**src/rtl/alu_console_pkg.sv**
```systemverilog
// Shared definitions for the ALU operand-entry console: stage codes, event
// priority and default timing for the 50 MHz board clock.
package alu_console_pkg;

  localparam logic [1:0] S_A   = 2'd0;
  localparam logic [1:0] S_B   = 2'd1;
  localparam logic [1:0] S_OP  = 2'd2;
  localparam logic [1:0] S_RES = 2'd3;

  // Bit positions of each button inside the packed press/level vectors.
  localparam int unsigned BTN_INC  = 0;
  localparam int unsigned BTN_DEC  = 1;
  localparam int unsigned BTN_NEXT = 2;
  localparam int unsigned BTN_CLR  = 3;

  localparam int unsigned DEF_DEBOUNCE_CYCLES = 50_000;
  localparam int unsigned DEF_REPEAT_DELAY    = 25_000_000;
  localparam int unsigned DEF_REPEAT_RATE     = 5_000_000;
  localparam int unsigned DEF_BEEP_CYCLES     = 2_500_000;

  typedef enum logic [2:0] {
    EV_NONE = 3'd0,
    EV_CLR  = 3'd1,
    EV_NEXT = 3'd2,
    EV_INC  = 3'd3,
    EV_DEC  = 3'd4
  } event_e;

  // Only the winning event of a cycle survives; the rest are dropped.
  function automatic event_e pick_event(input logic [3:0] press);
    if (press[BTN_CLR])       return EV_CLR;
    else if (press[BTN_NEXT]) return EV_NEXT;
    else if (press[BTN_INC])  return EV_INC;
    else if (press[BTN_DEC])  return EV_DEC;
    else                      return EV_NONE;
  endfunction

endpackage

```
**src/rtl/alu_console_button_conditioner.sv**
```systemverilog
// One push button: 2-flop synchroniser, level debouncer, press pulse on the
// debounced falling edge and optional hold-to-repeat.
module button_conditioner #(
  parameter int unsigned DEBOUNCE_CYCLES = 4,
  parameter int unsigned REPEAT_DELAY    = 0,
  parameter int unsigned REPEAT_RATE     = 1
) (
  input  logic clk,
  input  logic rst_n,
  input  logic btn_n,
  output logic press,
  output logic level
);

  localparam int unsigned DB_W = (DEBOUNCE_CYCLES > 1) ? $clog2(DEBOUNCE_CYCLES) : 1;
  localparam logic [DB_W-1:0] DB_LAST = DB_W'(DEBOUNCE_CYCLES - 1);

  logic            sync1_q, sync2_q;
  logic            level_q, level_d;
  logic [DB_W-1:0] db_cnt_q, db_cnt_d;
  logic            flip;
  logic            rep_fire;

  always_comb begin
    level_d  = level_q;
    db_cnt_d = db_cnt_q + 1'b1;
    flip     = 1'b0;
    if (sync2_q == level_q) begin
      db_cnt_d = '0;
    end else if (db_cnt_q == DB_LAST) begin
      flip     = 1'b1;
      db_cnt_d = '0;
      level_d  = sync2_q;
    end
  end

  always_ff @(posedge clk or negedge rst_n) begin
    if (!rst_n) begin
      sync1_q  <= 1'b1;
      sync2_q  <= 1'b1;
      level_q  <= 1'b1;
      db_cnt_q <= '0;
    end else begin
      sync1_q  <= btn_n;
      sync2_q  <= sync1_q;
      level_q  <= level_d;
      db_cnt_q <= db_cnt_d;
    end
  end

  // The press is combinational with the flip so it lands on the same edge
  // that commits the new debounced level.
  assign press = (flip & level_q) | rep_fire;
  assign level = level_q;

  generate
    if (REPEAT_DELAY == 0) begin : g_no_repeat
      assign rep_fire = 1'b0;
    end else begin : g_repeat
      localparam int unsigned HOLD_MAX = (REPEAT_DELAY > REPEAT_RATE) ? REPEAT_DELAY : REPEAT_RATE;
      localparam int unsigned HW = $clog2(HOLD_MAX + 1);
      localparam logic [HW-1:0] DELAY_LAST = HW'(REPEAT_DELAY - 1);
      localparam logic [HW-1:0] RATE_LAST  = HW'((REPEAT_RATE > 0) ? REPEAT_RATE - 1 : 0);

      logic [HW-1:0] hold_q, hold_d;
      logic          rep_phase_q, rep_phase_d;

      // First repeat waits the full delay, later ones only the rate period.
      assign rep_fire = !level_q && (hold_q == (rep_phase_q ? RATE_LAST : DELAY_LAST));

      always_comb begin
        hold_d      = hold_q + 1'b1;
        rep_phase_d = rep_phase_q;
        if (level_q) begin
          hold_d      = '0;
          rep_phase_d = 1'b0;
        end else if (rep_fire) begin
          hold_d      = '0;
          rep_phase_d = 1'b1;
        end
      end

      always_ff @(posedge clk or negedge rst_n) begin
        if (!rst_n) begin
          hold_q      <= '0;
          rep_phase_q <= 1'b0;
        end else begin
          hold_q      <= hold_d;
          rep_phase_q <= rep_phase_d;
        end
      end
    end
  endgenerate

endmodule

```
**src/rtl/alu_console.sv**
```systemverilog
// Operand-entry front end for an external combinational ALU: four buttons drive
// a four-stage FSM holding A, B and opcode, then freeze the result and flags.
module alu_console
  import alu_console_pkg::*;
#(
  parameter int unsigned WIDTH           = 8,
  parameter int unsigned OP_WIDTH        = 8,
  parameter int unsigned DEBOUNCE_CYCLES = DEF_DEBOUNCE_CYCLES,
  parameter int unsigned REPEAT_DELAY    = DEF_REPEAT_DELAY,
  parameter int unsigned REPEAT_RATE     = DEF_REPEAT_RATE,
  parameter int unsigned BEEP_CYCLES     = DEF_BEEP_CYCLES
) (
  input  logic                 clk,
  input  logic                 rst_n,
  input  logic                 btn_inc_n,
  input  logic                 btn_dec_n,
  input  logic                 btn_next_n,
  input  logic                 btn_clr_n,
  output logic [WIDTH-1:0]     alu_a,
  output logic [WIDTH-1:0]     alu_b,
  output logic [OP_WIDTH-1:0]  alu_op,
  input  logic [WIDTH-1:0]     alu_out,
  input  logic [WIDTH-1:0]     alu_flags,
  output logic [2*WIDTH-1:0]   disp_hex,
  output logic [1:0]           stage,
  output logic [3:0]           stage_led,
  output logic                 beep
);

  localparam int unsigned BEEP_W = (BEEP_CYCLES > 0) ? $clog2(BEEP_CYCLES + 1) : 1;
  localparam logic [BEEP_W-1:0] BEEP_LOAD = BEEP_W'(BEEP_CYCLES);

  logic [3:0] btn_n_w, press_w, level_w;
  logic       unused_levels;

  assign btn_n_w = {btn_clr_n, btn_next_n, btn_dec_n, btn_inc_n};

  genvar gi;
  generate
    for (gi = 0; gi < 4; gi++) begin : g_btn
      button_conditioner #(
        .DEBOUNCE_CYCLES(DEBOUNCE_CYCLES),
        .REPEAT_DELAY   ((gi == BTN_INC || gi == BTN_DEC) ? REPEAT_DELAY : 0),
        .REPEAT_RATE    (REPEAT_RATE)
      ) u_cond (
        .clk  (clk),
        .rst_n(rst_n),
        .btn_n(btn_n_w[gi]),
        .press(press_w[gi]),
        .level(level_w[gi])
      );
    end
  endgenerate

  assign unused_levels = ^level_w;

  logic [WIDTH-1:0]    a_q, a_d, b_q, b_d;
  logic [OP_WIDTH-1:0] op_q, op_d;
  logic [WIDTH-1:0]    res_q, res_d, flg_q, flg_d;
  logic [1:0]          stage_q, stage_d;
  logic [2*WIDTH-1:0]  disp_q, disp_d;
  logic [BEEP_W-1:0]   beep_cnt_q, beep_cnt_d;
  event_e              ev;
  logic                accept;

  always_comb begin
    a_d     = a_q;
    b_d     = b_q;
    op_d    = op_q;
    res_d   = res_q;
    flg_d   = flg_q;
    stage_d = stage_q;
    ev      = pick_event(press_w);
    accept  = (ev != EV_NONE) && !((stage_q == S_RES) && (ev == EV_INC || ev == EV_DEC));

    case (ev)
      EV_CLR: begin
        if (stage_q == S_RES) begin
          a_d     = '0;
          b_d     = '0;
          op_d    = '0;
          res_d   = '0;
          flg_d   = '0;
          stage_d = S_A;
        end else if (stage_q == S_A) begin
          a_d = '0;
        end else if (stage_q == S_B) begin
          b_d = '0;
        end else begin
          op_d = '0;
        end
      end
      EV_NEXT: begin
        case (stage_q)
          S_A:  stage_d = S_B;
          S_B:  stage_d = S_OP;
          S_OP: begin
            stage_d = S_RES;
            res_d   = alu_out;
            flg_d   = alu_flags;
          end
          default: begin
            stage_d = S_A;
            a_d     = '0;
            b_d     = '0;
            op_d    = '0;
          end
        endcase
      end
      EV_INC: begin
        case (stage_q)
          S_A:     a_d  = a_q + 1'b1;
          S_B:     b_d  = b_q + 1'b1;
          S_OP:    op_d = op_q + 1'b1;
          default: ;
        endcase
      end
      EV_DEC: begin
        case (stage_q)
          S_A:     a_d  = a_q - 1'b1;
          S_B:     b_d  = b_q - 1'b1;
          S_OP:    op_d = op_q - 1'b1;
          default: ;
        endcase
      end
      default: ;
    endcase

    beep_cnt_d = beep_cnt_q;
    if (accept)
      beep_cnt_d = BEEP_LOAD;
    else if (beep_cnt_q != '0)
      beep_cnt_d = beep_cnt_q - 1'b1;

    // Display follows the registered state, so it trails changes by a cycle.
    case (stage_q)
      S_A, S_B: disp_d = {a_q, b_q};
      S_OP:     disp_d = {WIDTH'(op_q), {WIDTH{1'b0}}};
      default:  disp_d = {res_q, flg_q};
    endcase
  end

  always_ff @(posedge clk or negedge rst_n) begin
    if (!rst_n) begin
      a_q        <= '0;
      b_q        <= '0;
      op_q       <= '0;
      res_q      <= '0;
      flg_q      <= '0;
      stage_q    <= S_A;
      disp_q     <= '0;
      beep_cnt_q <= '0;
    end else begin
      a_q        <= a_d;
      b_q        <= b_d;
      op_q       <= op_d;
      res_q      <= res_d;
      flg_q      <= flg_d;
      stage_q    <= stage_d;
      disp_q     <= disp_d;
      beep_cnt_q <= beep_cnt_d;
    end
  end

  always_comb begin
    stage_led          = 4'b1111;
    stage_led[stage_q] = 1'b0;
  end

  assign alu_a    = a_q;
  assign alu_b    = b_q;
  assign alu_op   = op_q;
  assign stage    = stage_q;
  assign disp_hex = disp_q;
  assign beep     = (beep_cnt_q != '0);

endmodule

```
**config.mk**
```make
export PLATFORM = asap7
export DESIGN_NAME = alu_console
export DESIGN_NICKNAME = d
export VERILOG_FILES = /design/src/rtl/alu_console_pkg.sv /design/src/rtl/alu_console_button_conditioner.sv /design/src/rtl/alu_console.sv
export SDC_FILE = /design/constraint.sdc
export NUM_CORES = 1
export LEC_CHECK = 0
export BUFFER_PORTS_ARGS = -buffer_cell BUFx4_ASAP7_75t_R
export CAP_MARGIN = 30
export CORE_MARGIN = 2.5
export CORE_UTILIZATION = 50
export CORNER = TC
export CTS_CLUSTER_SIZE = 20
export DETAILED_ROUTE_END_ITERATION = 8
export GPL_TIMING_DRIVEN = 0
export PLACE_DENSITY_LB_ADDON = 0.25
export SLEW_MARGIN = 15
export SYNTH_ARGS = -nofsm -noshare
export SYNTH_HDL_FRONTEND = slang
export SYNTH_HIERARCHICAL = 1
export SYNTH_MINIMUM_KEEP_SIZE = 0
export SYNTH_SLANG_ARGS = --single-unit
export TNS_END_PERCENT = 10
```
**constraint.sdc**
```tcl
# times in ps, capacitances in fF
create_clock -name clk -period 1380 [get_ports clk]
set_input_delay 276 -clock clk [delete_from_list [all_inputs] [get_ports clk]]
set_output_delay 276 -clock clk [all_outputs]
set_load 1 [all_outputs]
```
==> results of run 1 <==
==> Yosys cell counts, drive strengths merged (3+ instances only) <==
cell type	number	area share [%]
AND2	55	3.0
NAND2	93	5.0
AND3	103	5.5
AOI21	16	1.1
FA	3	0.37
AO32	4	0.28
OR5	23	1.6
AO22	5	0.40
OR4	41	2.6
INV	109	2.9
TIEHI	5	0.13
DFFASRHQN	208	48
XOR2	22	2.2
OR2	30	1.6
OA21	46	2.9
AND5	15	1.2
AO21	48	2.6
OA211	29	2.1
OR3	54	2.9
NOR3	11	1.1
OAI21	51	3.6
BUF	42	2.1
AND4	25	1.6
XNOR2	18	1.8
OA31	3	0.40
NOR2	30	1.6
==> metal layers <==
metal,up-vias,global-route usage [%],part of all wire (%)
M5,0,1.19,2.7
M7,-,0,0
M4,96,1.81,8.7
M6,0,0,0
M2,6435,17.3,39
M3,570,14.3,50
M1,4239,-,-
==> power groups by stage <==
| stage | clock network, W | logic [W] | registers, W |
|---|---|---|---|
| 2_1_floorplan | 0 | 0.00000718 | 0.000106 |
| 3_3_place_gp | 0 | 0.0000126 | 0.000106 |
| 3_5_place_dp | 0 | 0.0000136 | 0.000106 |
| 4_1_cts | 0.000154 | 0.0000136 | 0.000104 |
| 5_1_grt | 0.000160 | 0.0000148 | 0.000104 |
| 6_report | 0.000153 | 0.0000137 | 0.000104 |
==> state kept, by name (all words and copies together) (netlist names), 8 cells and up <==
name                          count
beep_cnt_q                       22
alu_b                             8
disp_hex                         16
g_btn.u_cond/db_cnt_q            64
flg_q                             8
res_q                             8
g_btn.u_cond/g_repeat.hold_q     50
alu_a                             8
alu_op                            8
==> metrics by stage <==
step | instance area (um2) | instances | hold slack [ps]
floorplan | 173 | 1305 | 46.6
global placement | 184 | 1505 | 47.3
detailed placement | 185 | 1507 | 46.9
CTS | 191 | 1552 | 44.7
global route | 191 | 1552 | 45.7
finish | 191 | 1552 | 44.3
==> critical path, stage by stage (launching register included) <==
cell and delay [ps]:
DFFASRHQNx1 74, AND5x2 55, AND5x1 54, NAND2x1 13, BUFx4 26
==> how the worst min path moves through the flow <==
stage	start	end	depth (start not counted)
after floorplan	g_btn[0].u_cond/sync1_q	g_btn[0].u_cond/sync2_q	1
after global placement	g_btn[2].u_cond/sync1_q	g_btn[2].u_cond/sync2_q	1
after detailed placement	g_btn[3].u_cond/sync1_q	g_btn[3].u_cond/sync2_q	1
final	g_btn[2].u_cond/sync1_q	g_btn[2].u_cond/sync2_q	1
after global routing	g_btn[2].u_cond/sync1_q	g_btn[2].u_cond/sync2_q	1
after CTS	g_btn[2].u_cond/sync1_q	g_btn[2].u_cond/sync2_q	1
==> cell families after synthesis <==
family / count (synthesis)
XOR/XNOR: 40
other: 5
flip-flops: 208
AO/OA/AOI/OAI: 213
adder cells (fa/ha/maj): 3
AND/OR/NAND/NOR: 482
buffers and inverters: 151
==> area by class of cell <==
class | count | area, um2 | share of cell area (%)
clock buffer | 43 | 6.52 | 3.41
clock inverter | 2 | 0.190 | 0.0991
timing repair buffer | 70 | 7.89 | 4.12
tie | 208 | 9.10 | 4.76
multi-input combinational | 738 | 76.7 | 40.1
buffer | 42 | 3.41 | 1.78
inverter | 109 | 4.80 | 2.51
tap | 132 | 3.85 | 2.01
sequential | 208 | 78.8 | 41.2
==> impl_metrics.ini, run 1 <==
[synth]
ys_async_sr_fraction_pct = 100
ys_seq_area_share_pct = 48.1
syn_avg_cell_area_um2 = 0.149
synth-compound-area-share_pct = 14.5
synth-xor-area-share_pct = 3.94
synth-main-ff-cell = DFFASRHQNx1
synth_comb_area_leader = simple AND/OR/NAND/NOR gates
yosysWarnings = 36
yosys.area_share.simple_pct = 28.0
syn_area_um2 = 164
netlist_instances = 1102
ys_ff_latch = 208
synthAdderAreaFrac_pct = 0.373
ys_types = 46

[floorplan]
fp.dieH_um = 23.1
core_area_um2 = 321
rows = 66
start_util_pct = 51.0
die_w_um = 23.1
die-area_um2 = 534
io_pins = 69

[clocking]
clk_latency_ps = 101
clk_pin_slew_ps = 15
cts_tree = built
cts_setup_buffers = 0
cts_root_buffer = BUFx4
cts_made_buffers = 27
hold_buffers = 0
htreeDepth = 1
clock_path_buffers = 3
cts_sinks = 208
ctsResizeCount = 0

[timing]
min_period_ps = 600
fin_tns_setup_ps = 0
timing.final.ws_setup_ps = 780
finalMaxSlewViolations = 0
rsz0062_at_grt = false
setup_violations = 0
fin_skew_ps = 8.24
max_freq_mhz = 1670
period_share_pct = 43.5
final_hold_viol_count = 0
maxSlewHeadroom_pct = 53.1
tightestPinTransition_ps = 150

[setup_path]
r2r-start = g_btn[2].u_cond/db_cnt_q[0]
critPathLaunchType = register
arrival_ps = 324
path_max_fanout = 7
reg2reg_slack_ps = 827
r2r-end = alu_a[4]
crit_end = beep
startpoint = beep_cnt_q[1]
worstRegToRegCells = 14
critical_path_class = reg2out
crit_required_ps = 1104
end_kind = output port

[global_route]
grt-ovfl-total = 0
grt_start_max_net_pins = 82
grt_pass1_vias = 10200
grt_usage_pct = 7.12
grt_pass1_wl_um = 5170

[detailed_routing]
dr_wl_m4_um = 280
antenna_left = 0
vias = 11300
wl_per_cell_um = 2.07
wl_um = 3210
route.m3.wl_um = 1590
vias_per_cell = 7.31
wl_m2_um = 1250
drt-initial-drc-count = 254
drc = 0
first_pass_iters = 4

[placement]
place.gp.congestion = 0.563
port_buffers = 68
post-place-ws_ps = 839
dp_hpwl_um = 2330

[flow_run]
drv_cap = 0

[cells_and_area]
fin_nets = 1429
final_cell_mix = 208 x DFFASRHQNx1, 208 x TIEHIx1, 107 x INVx1
fill_cells = 1739
drive_above_1_share_pct = 26.8
num_antenna_cells = 0
final_util_pct = 59.5
area_growth_pct = 16.7

[pwr]
total_power_w = 0.000270
seq_power_share_pct = 38.4
p_switching_w = 0.0000751
leakage_nw = 158
peakVddDrop_mv = 0.579
p_sw_share_pct = 27.8
clockPowerShare_pct = 56.6
power_density_mw_per_mm2 = 1410
combPwrFrac_pct = 5.1
internal-power_w = 0.000195

[worst_hold_path]
min_path_type = reg2reg

[run_status]
run_status = finished, final reports clean
(Power assumes the default switching activity.)
==> inputs of run 2 (changes only) <==
==> constraint.sdc (replaced) <==
# times in ps, capacitances in fF
create_clock -name clk -period 518 [get_ports clk]
set_input_delay 103.6 -clock clk [delete_from_list [all_inputs] [get_ports clk]]
set_output_delay 103.6 -clock clk [all_outputs]
set_load 1 [all_outputs]
==> run 2 against run 1 <==
Net effect:
- clock power rose to 2.7 times the previous value
- highest routed layer unchanged
- flip-flop and latch count unchanged
- register-to-register slack got worse by 810 ps
- clock-buffer cell count unchanged
- critical path depth rose by 11
- critical endpoint is now alu_b[6]
==> impl_metrics.ini, run 2 (synthesis gave the netlist of run 1 again) <==
[setup_path]
end_kind = register
crit_required_ps = 597
critPathLaunchType = register
arrival_ps = 582
path_max_fanout = 7
critical_path_class = reg2reg

[cells_and_area]
fin_nets = 1440
regArea_um2 = 78.8
final_cell_mix = 208 x DFFASRHQNx1, 208 x TIEHIx1, 107 x INVx1
final_util_pct = 59.9
drive_above_1_share_pct = 27.4
largest_register_ffs = 64
top_regs = g_btn.u_cond/db_cnt_q x64, g_btn.u_cond/g_repeat.hold_q x50, beep_cnt_q x22
fill_cells = 1738
final_cells = 1563
multiInputGateArea_um2 = 76.7
area_growth_pct = 17.3
num_antenna_cells = 0
regMostFlops = g_btn.u_cond/db_cnt_q

[pwr]
peakVddDrop_mv = 1.55
power_density_mw_per_mm2 = 3740
leakage_nw = 161
total_power_w = 0.000720

[clocking]
clk_pin_slew_ps = 15
cts_tree = built
cts_sinks = 208
clock_path_buffers = 3
cts_made_buffers = 27
hold_buffers = 0
clk_latency_ps = 101
cts_root_buffer = BUFx4
htreeDepth = 1

[timing]
tightestPinTransition_ps = 153
max_freq_mhz = 1990
fin_skew_ps = 8.19
period_share_pct = 97.1
finalMaxSlewViolations = 0
final_hold_viol_count = 0
hold-worst-slack_ps = 11.4
setup_violations = 0
min_period_ps = 503
maxSlewHeadroom_pct = 52.2

[detailed_routing]
first_pass_iters = 4
wl_um = 3220
drc = 0
wl_per_cell_um = 2.06
drt-initial-drc-count = 268
antenna_left = 0
vias = 11400
vias_per_cell = 7.30

[floorplan]
fp.dieH_um = 23.1
die_w_um = 23.1
die-area_um2 = 534
io_pins = 69
rows = 66
start_util_pct = 51.0
core_area_um2 = 321

[global_route]
grt_usage_pct = 7.12
grt-ovfl-total = 0
grt_pass1_vias = 10200
grt_start_max_net_pins = 82
grt_pass1_wl_um = 5170

[placement]
dpl.cell_count = 1507
dp_hpwl_um = 2330
port_buffers = 68
place.gp.congestion = 0.563

[flow_run]
drv_cap = 0

[run_status]
run_status = finished, final reports clean

[worst_hold_path]
min_path_type = in2reg
## run 2: cell types whose count changed in the layout (fill, tap and decap cells not counted), sizes merged
cell and change:
BUF +11
## run 2: critical path: stages (launching register included)
cell and delay [ps]:
DFFASRHQNx1 75, OR4x2 58, OR5x1 52, NOR3x1 19
AND3x1 30, BUFx6f 22, NOR2x2 14, AND2x4 31
INVx6 15, BUFx6f 20, FAx1 20, AND4x1 26
OA21x2 16, AO22x1 27, XNOR2x2 29, AO22x1 21
## run 2: report_power, final
| part | total (W) | internal (W) | switching (W) | leakage (nW) |
|---|---|---|---|---|
| Clock | 0.000407 | 0.000236 | 0.000171 | 8.84 |
| Combinational | 0.0000371 | 0.0000115 | 0.0000255 | 122 |
| Sequential | 0.000276 | 0.000272 | 0.00000358 | 30.1 |
| Total | 0.000720 | 0.000520 | 0.000200 | 161 |
## run 2: through the flow
step                TNS [ps]  setup slack (ps)  cell area [um2]
global placement       -52.2             -21.2              184
CTS                        0              3.26              192
finish                     0              14.9              192
detailed placement     -59.4             -23.0              185
floorplan                  0              14.1              173
global route         -0.0437           -0.0437              192
## run 2: per-layer routing
metal	track usage (%)	part of all wire, %	wire length (um)	vias to the layer above
M1	-	-	-	4261
M2	17.3	38	1230	6408
M3	14.3	50	1610	643
M4	1.81	9.3	298	92
M5	1.19	2.7	87	0
M6	0	0	0	0
M7	0	0	0	-
## run 2: final cells by class
class / count / area share [%]
buffer: 42 / 1.77
inverter: 109 / 2.52
multi-input combinational: 738 / 39.9
clock inverter: 2 / 0.0985
tap: 132 / 2.00
timing repair buffer: 81 / 4.63
sequential: 208 / 41.0
clock buffer: 43 / 3.39
tie: 208 / 4.73
## run 2: worst paths after layout
path	cells after the start	slack, ps	startpoint	endpoint
setup reg to reg	15	15	g_btn[2].u_cond/db_cnt_q[0]	alu_b[6]
min in group asynchronous	1	14	rst_n	disp_hex[13]
hold / removal	1	11	btn_inc_n	g_btn[0].u_cond/sync1_q
hold reg to reg	1	44	g_btn[2].u_cond/sync1_q	g_btn[2].u_cond/sync2_q
setup / recovery	15	15	g_btn[2].u_cond/db_cnt_q[0]	alu_b[6]
max in group asynchronous	2	335	rst_n	g_btn[0].u_cond/sync1_q
## run 2: repair_timing
| item | in CTS | in global routing |
|---|---|---|
| setup endpoints to repair | 5 | 4 |
| endpoints found under the hold margin | 0 | 0 |
| pin swaps | 3 | 1 |
| setup buffers | 3 | 8 |
| gates resized for setup | 2 | 2 |
==> inputs of run 3 (changes only) <==
--- a/config.mk
+++ b/config.mk
@@ -13,6 +13,7 @@
 export CTS_CLUSTER_SIZE = 20
 export DETAILED_ROUTE_END_ITERATION = 8
 export GPL_TIMING_DRIVEN = 0
+export MAX_ROUTING_LAYER = M5
 export PLACE_DENSITY_LB_ADDON = 0.25
 export SLEW_MARGIN = 15
 export SYNTH_ARGS = -nofsm -noshare
==> run 3 against run 2 <==
Net effect:
- design area stayed put
- clock power hardly changed
- die area is the same
- critical endpoint unchanged
==> impl_metrics.ini, run 3 (synthesis gave the netlist of run 1 again) <==
[setup_path]
r2r-start = g_btn[2].u_cond/db_cnt_q[0]
reg2reg_slack_ps = 13
critical_path_class = reg2reg
startpoint = g_btn[2].u_cond/db_cnt_q[0]
worstRegToRegCells = 15
arrival_ps = 583
critPathLaunchType = register
end_kind = register
crit_required_ps = 596
path_max_fanout = 7
r2r-end = alu_b[6]

[timing]
setup_violations = 0
max_freq_mhz = 1980
min_period_ps = 505
maxSlewHeadroom_pct = 44.4
tightestPinTransition_ps = 178
finalMaxSlewViolations = 0
final_hold_viol_count = 0
rsz0062_at_grt = false
period_share_pct = 97.5
hold-worst-slack_ps = 11.1
fin_skew_ps = 8.54
fin_tns_setup_ps = 0

[cells_and_area]
top_regs = g_btn.u_cond/db_cnt_q x64, g_btn.u_cond/g_repeat.hold_q x50, beep_cnt_q x22
final_cell_area_um2 = 192
regMostFlops = g_btn.u_cond/db_cnt_q
multiInputGateArea_um2 = 76.7
final_cell_mix = 208 x DFFASRHQNx1, 208 x TIEHIx1, 107 x INVx1
largest_register_ffs = 64
area_growth_pct = 17.3
fill_cells = 1738
drive_above_1_share_pct = 27.4
num_antenna_cells = 0
final_util_pct = 59.9
regArea_um2 = 78.8
fin_nets = 1440

[detailed_routing]
drt-initial-drc-count = 281
route.m3.wl_um = 1600
wl_m2_um = 1250
first_pass_iters = 4
antenna_left = 0
vias_per_cell = 7.30
wl_per_cell_um = 2.07
drc = 0
dr_wl_m4_um = 288
wl_um = 3230
vias = 11400

[clocking]
cts_tree = built
htreeDepth = 1
cts_root_buffer = BUFx4
cts_made_buffers = 27
clk_pin_slew_ps = 15
cts_sinks = 208
clk_latency_ps = 102
hold_buffers = 0
clock_path_buffers = 3

[floorplan]
core_area_um2 = 321
die-area_um2 = 534
die_w_um = 23.1
rows = 66
start_util_pct = 51.0
io_pins = 69
fp.dieH_um = 23.1

[worst_hold_path]
min-delay-start = btn_inc_n
min_path_type = in2reg
hold_path_end = g_btn[0].u_cond/sync1_q
hold_path_depth = 1

[global_route]
grt_pass1_wl_um = 5170
grt_usage_pct = 9.26
grt_pass1_vias = 10200
grt_start_max_net_pins = 82
grt-ovfl-total = 0

[pwr]
peakVddDrop_mv = 1.55
total_power_w = 0.000720
power_density_mw_per_mm2 = 3740
leakage_nw = 161

[placement]
port_buffers = 68
place_area_um2 = 185
place.gp.congestion = 0.605
dp_hpwl_um = 2330

[run_status]
run_status = finished, final reports clean

[flow_run]
drv_cap = 0
## run 3: cell counts in the layout (fill, tap and decap cells not counted)
No cell type changed its count.
## run 3: cell type report
class | instances | share of cell area (%)
Sequential cell | 208 | 41.0
Multi-Input combinational cell | 738 | 39.9
Tie cell | 208 | 4.73
Timing Repair Buffer | 81 | 4.63
Clock buffer | 43 | 3.39
Inverter | 109 | 2.52
Tap cell | 132 | 2.00
Buffer | 42 | 1.77
Clock inverter | 2 | 0.0985
## run 3: metal layers
| layer | GRT usage (%) | share of wire, % | up-vias |
|---|---|---|---|
| M7 | - | 0 | - |
| M6 | - | 0 | 0 |
| M5 | 1.19 | 2.7 | 0 |
| M4 | 1.86 | 8.9 | 94 |
| M3 | 14.3 | 49 | 628 |
| M2 | 17.2 | 39 | 6420 |
| M1 | - | - | 4261 |
## run 3: critical path, stage by stage, from the launching register on
cell and delay [ps]:
DFFASRHQNx1 75, OR4x2 58, OR5x1 52, NOR3x1 19, AND3x1 30, BUFx6f 22, NOR2x2 14, AND2x4 32
INVx6 16, BUFx6f 20, FAx1 21, AND4x1 27, OA21x2 16, AO22x1 27, XNOR2x2 29, AO22x1 21
## run 3: worst max path at each step
stage	end	slack, ps	depth (start not counted)
finish	alu_b[6]	13	15
CTS	alu_a[4]	3	14
floorplan	alu_a[4]	14	14
global placement	alu_a[4]	-21	14
detailed placement	alu_a[4]	-23	14
global route	alu_a[4]	0.4	14
## run 3: per-stage QoR
stage / instances / setup slack (ps)
finish: 1563 / 13.2
global route: 1563 / 0.438
CTS: 1555 / 3.14
detailed placement: 1507 / -23.1
global placement: 1505 / -21.3
floorplan: 1305 / 14.1
## run 3: timing repair
item,4_1_cts,5_1_grt
endpoints found under the setup margin,5,4
setup buffers,3,8
cloned,0,0
pin swaps,3,1
gates resized for setup,2,2
## run 3: where the power goes
part / switching, W / leakage (nW) / internal, W
sequential: 0.00000357 / 30.1 / 0.000272
clock: 0.000171 / 8.84 / 0.000236
combinational: 0.0000255 / 122 / 0.0000115
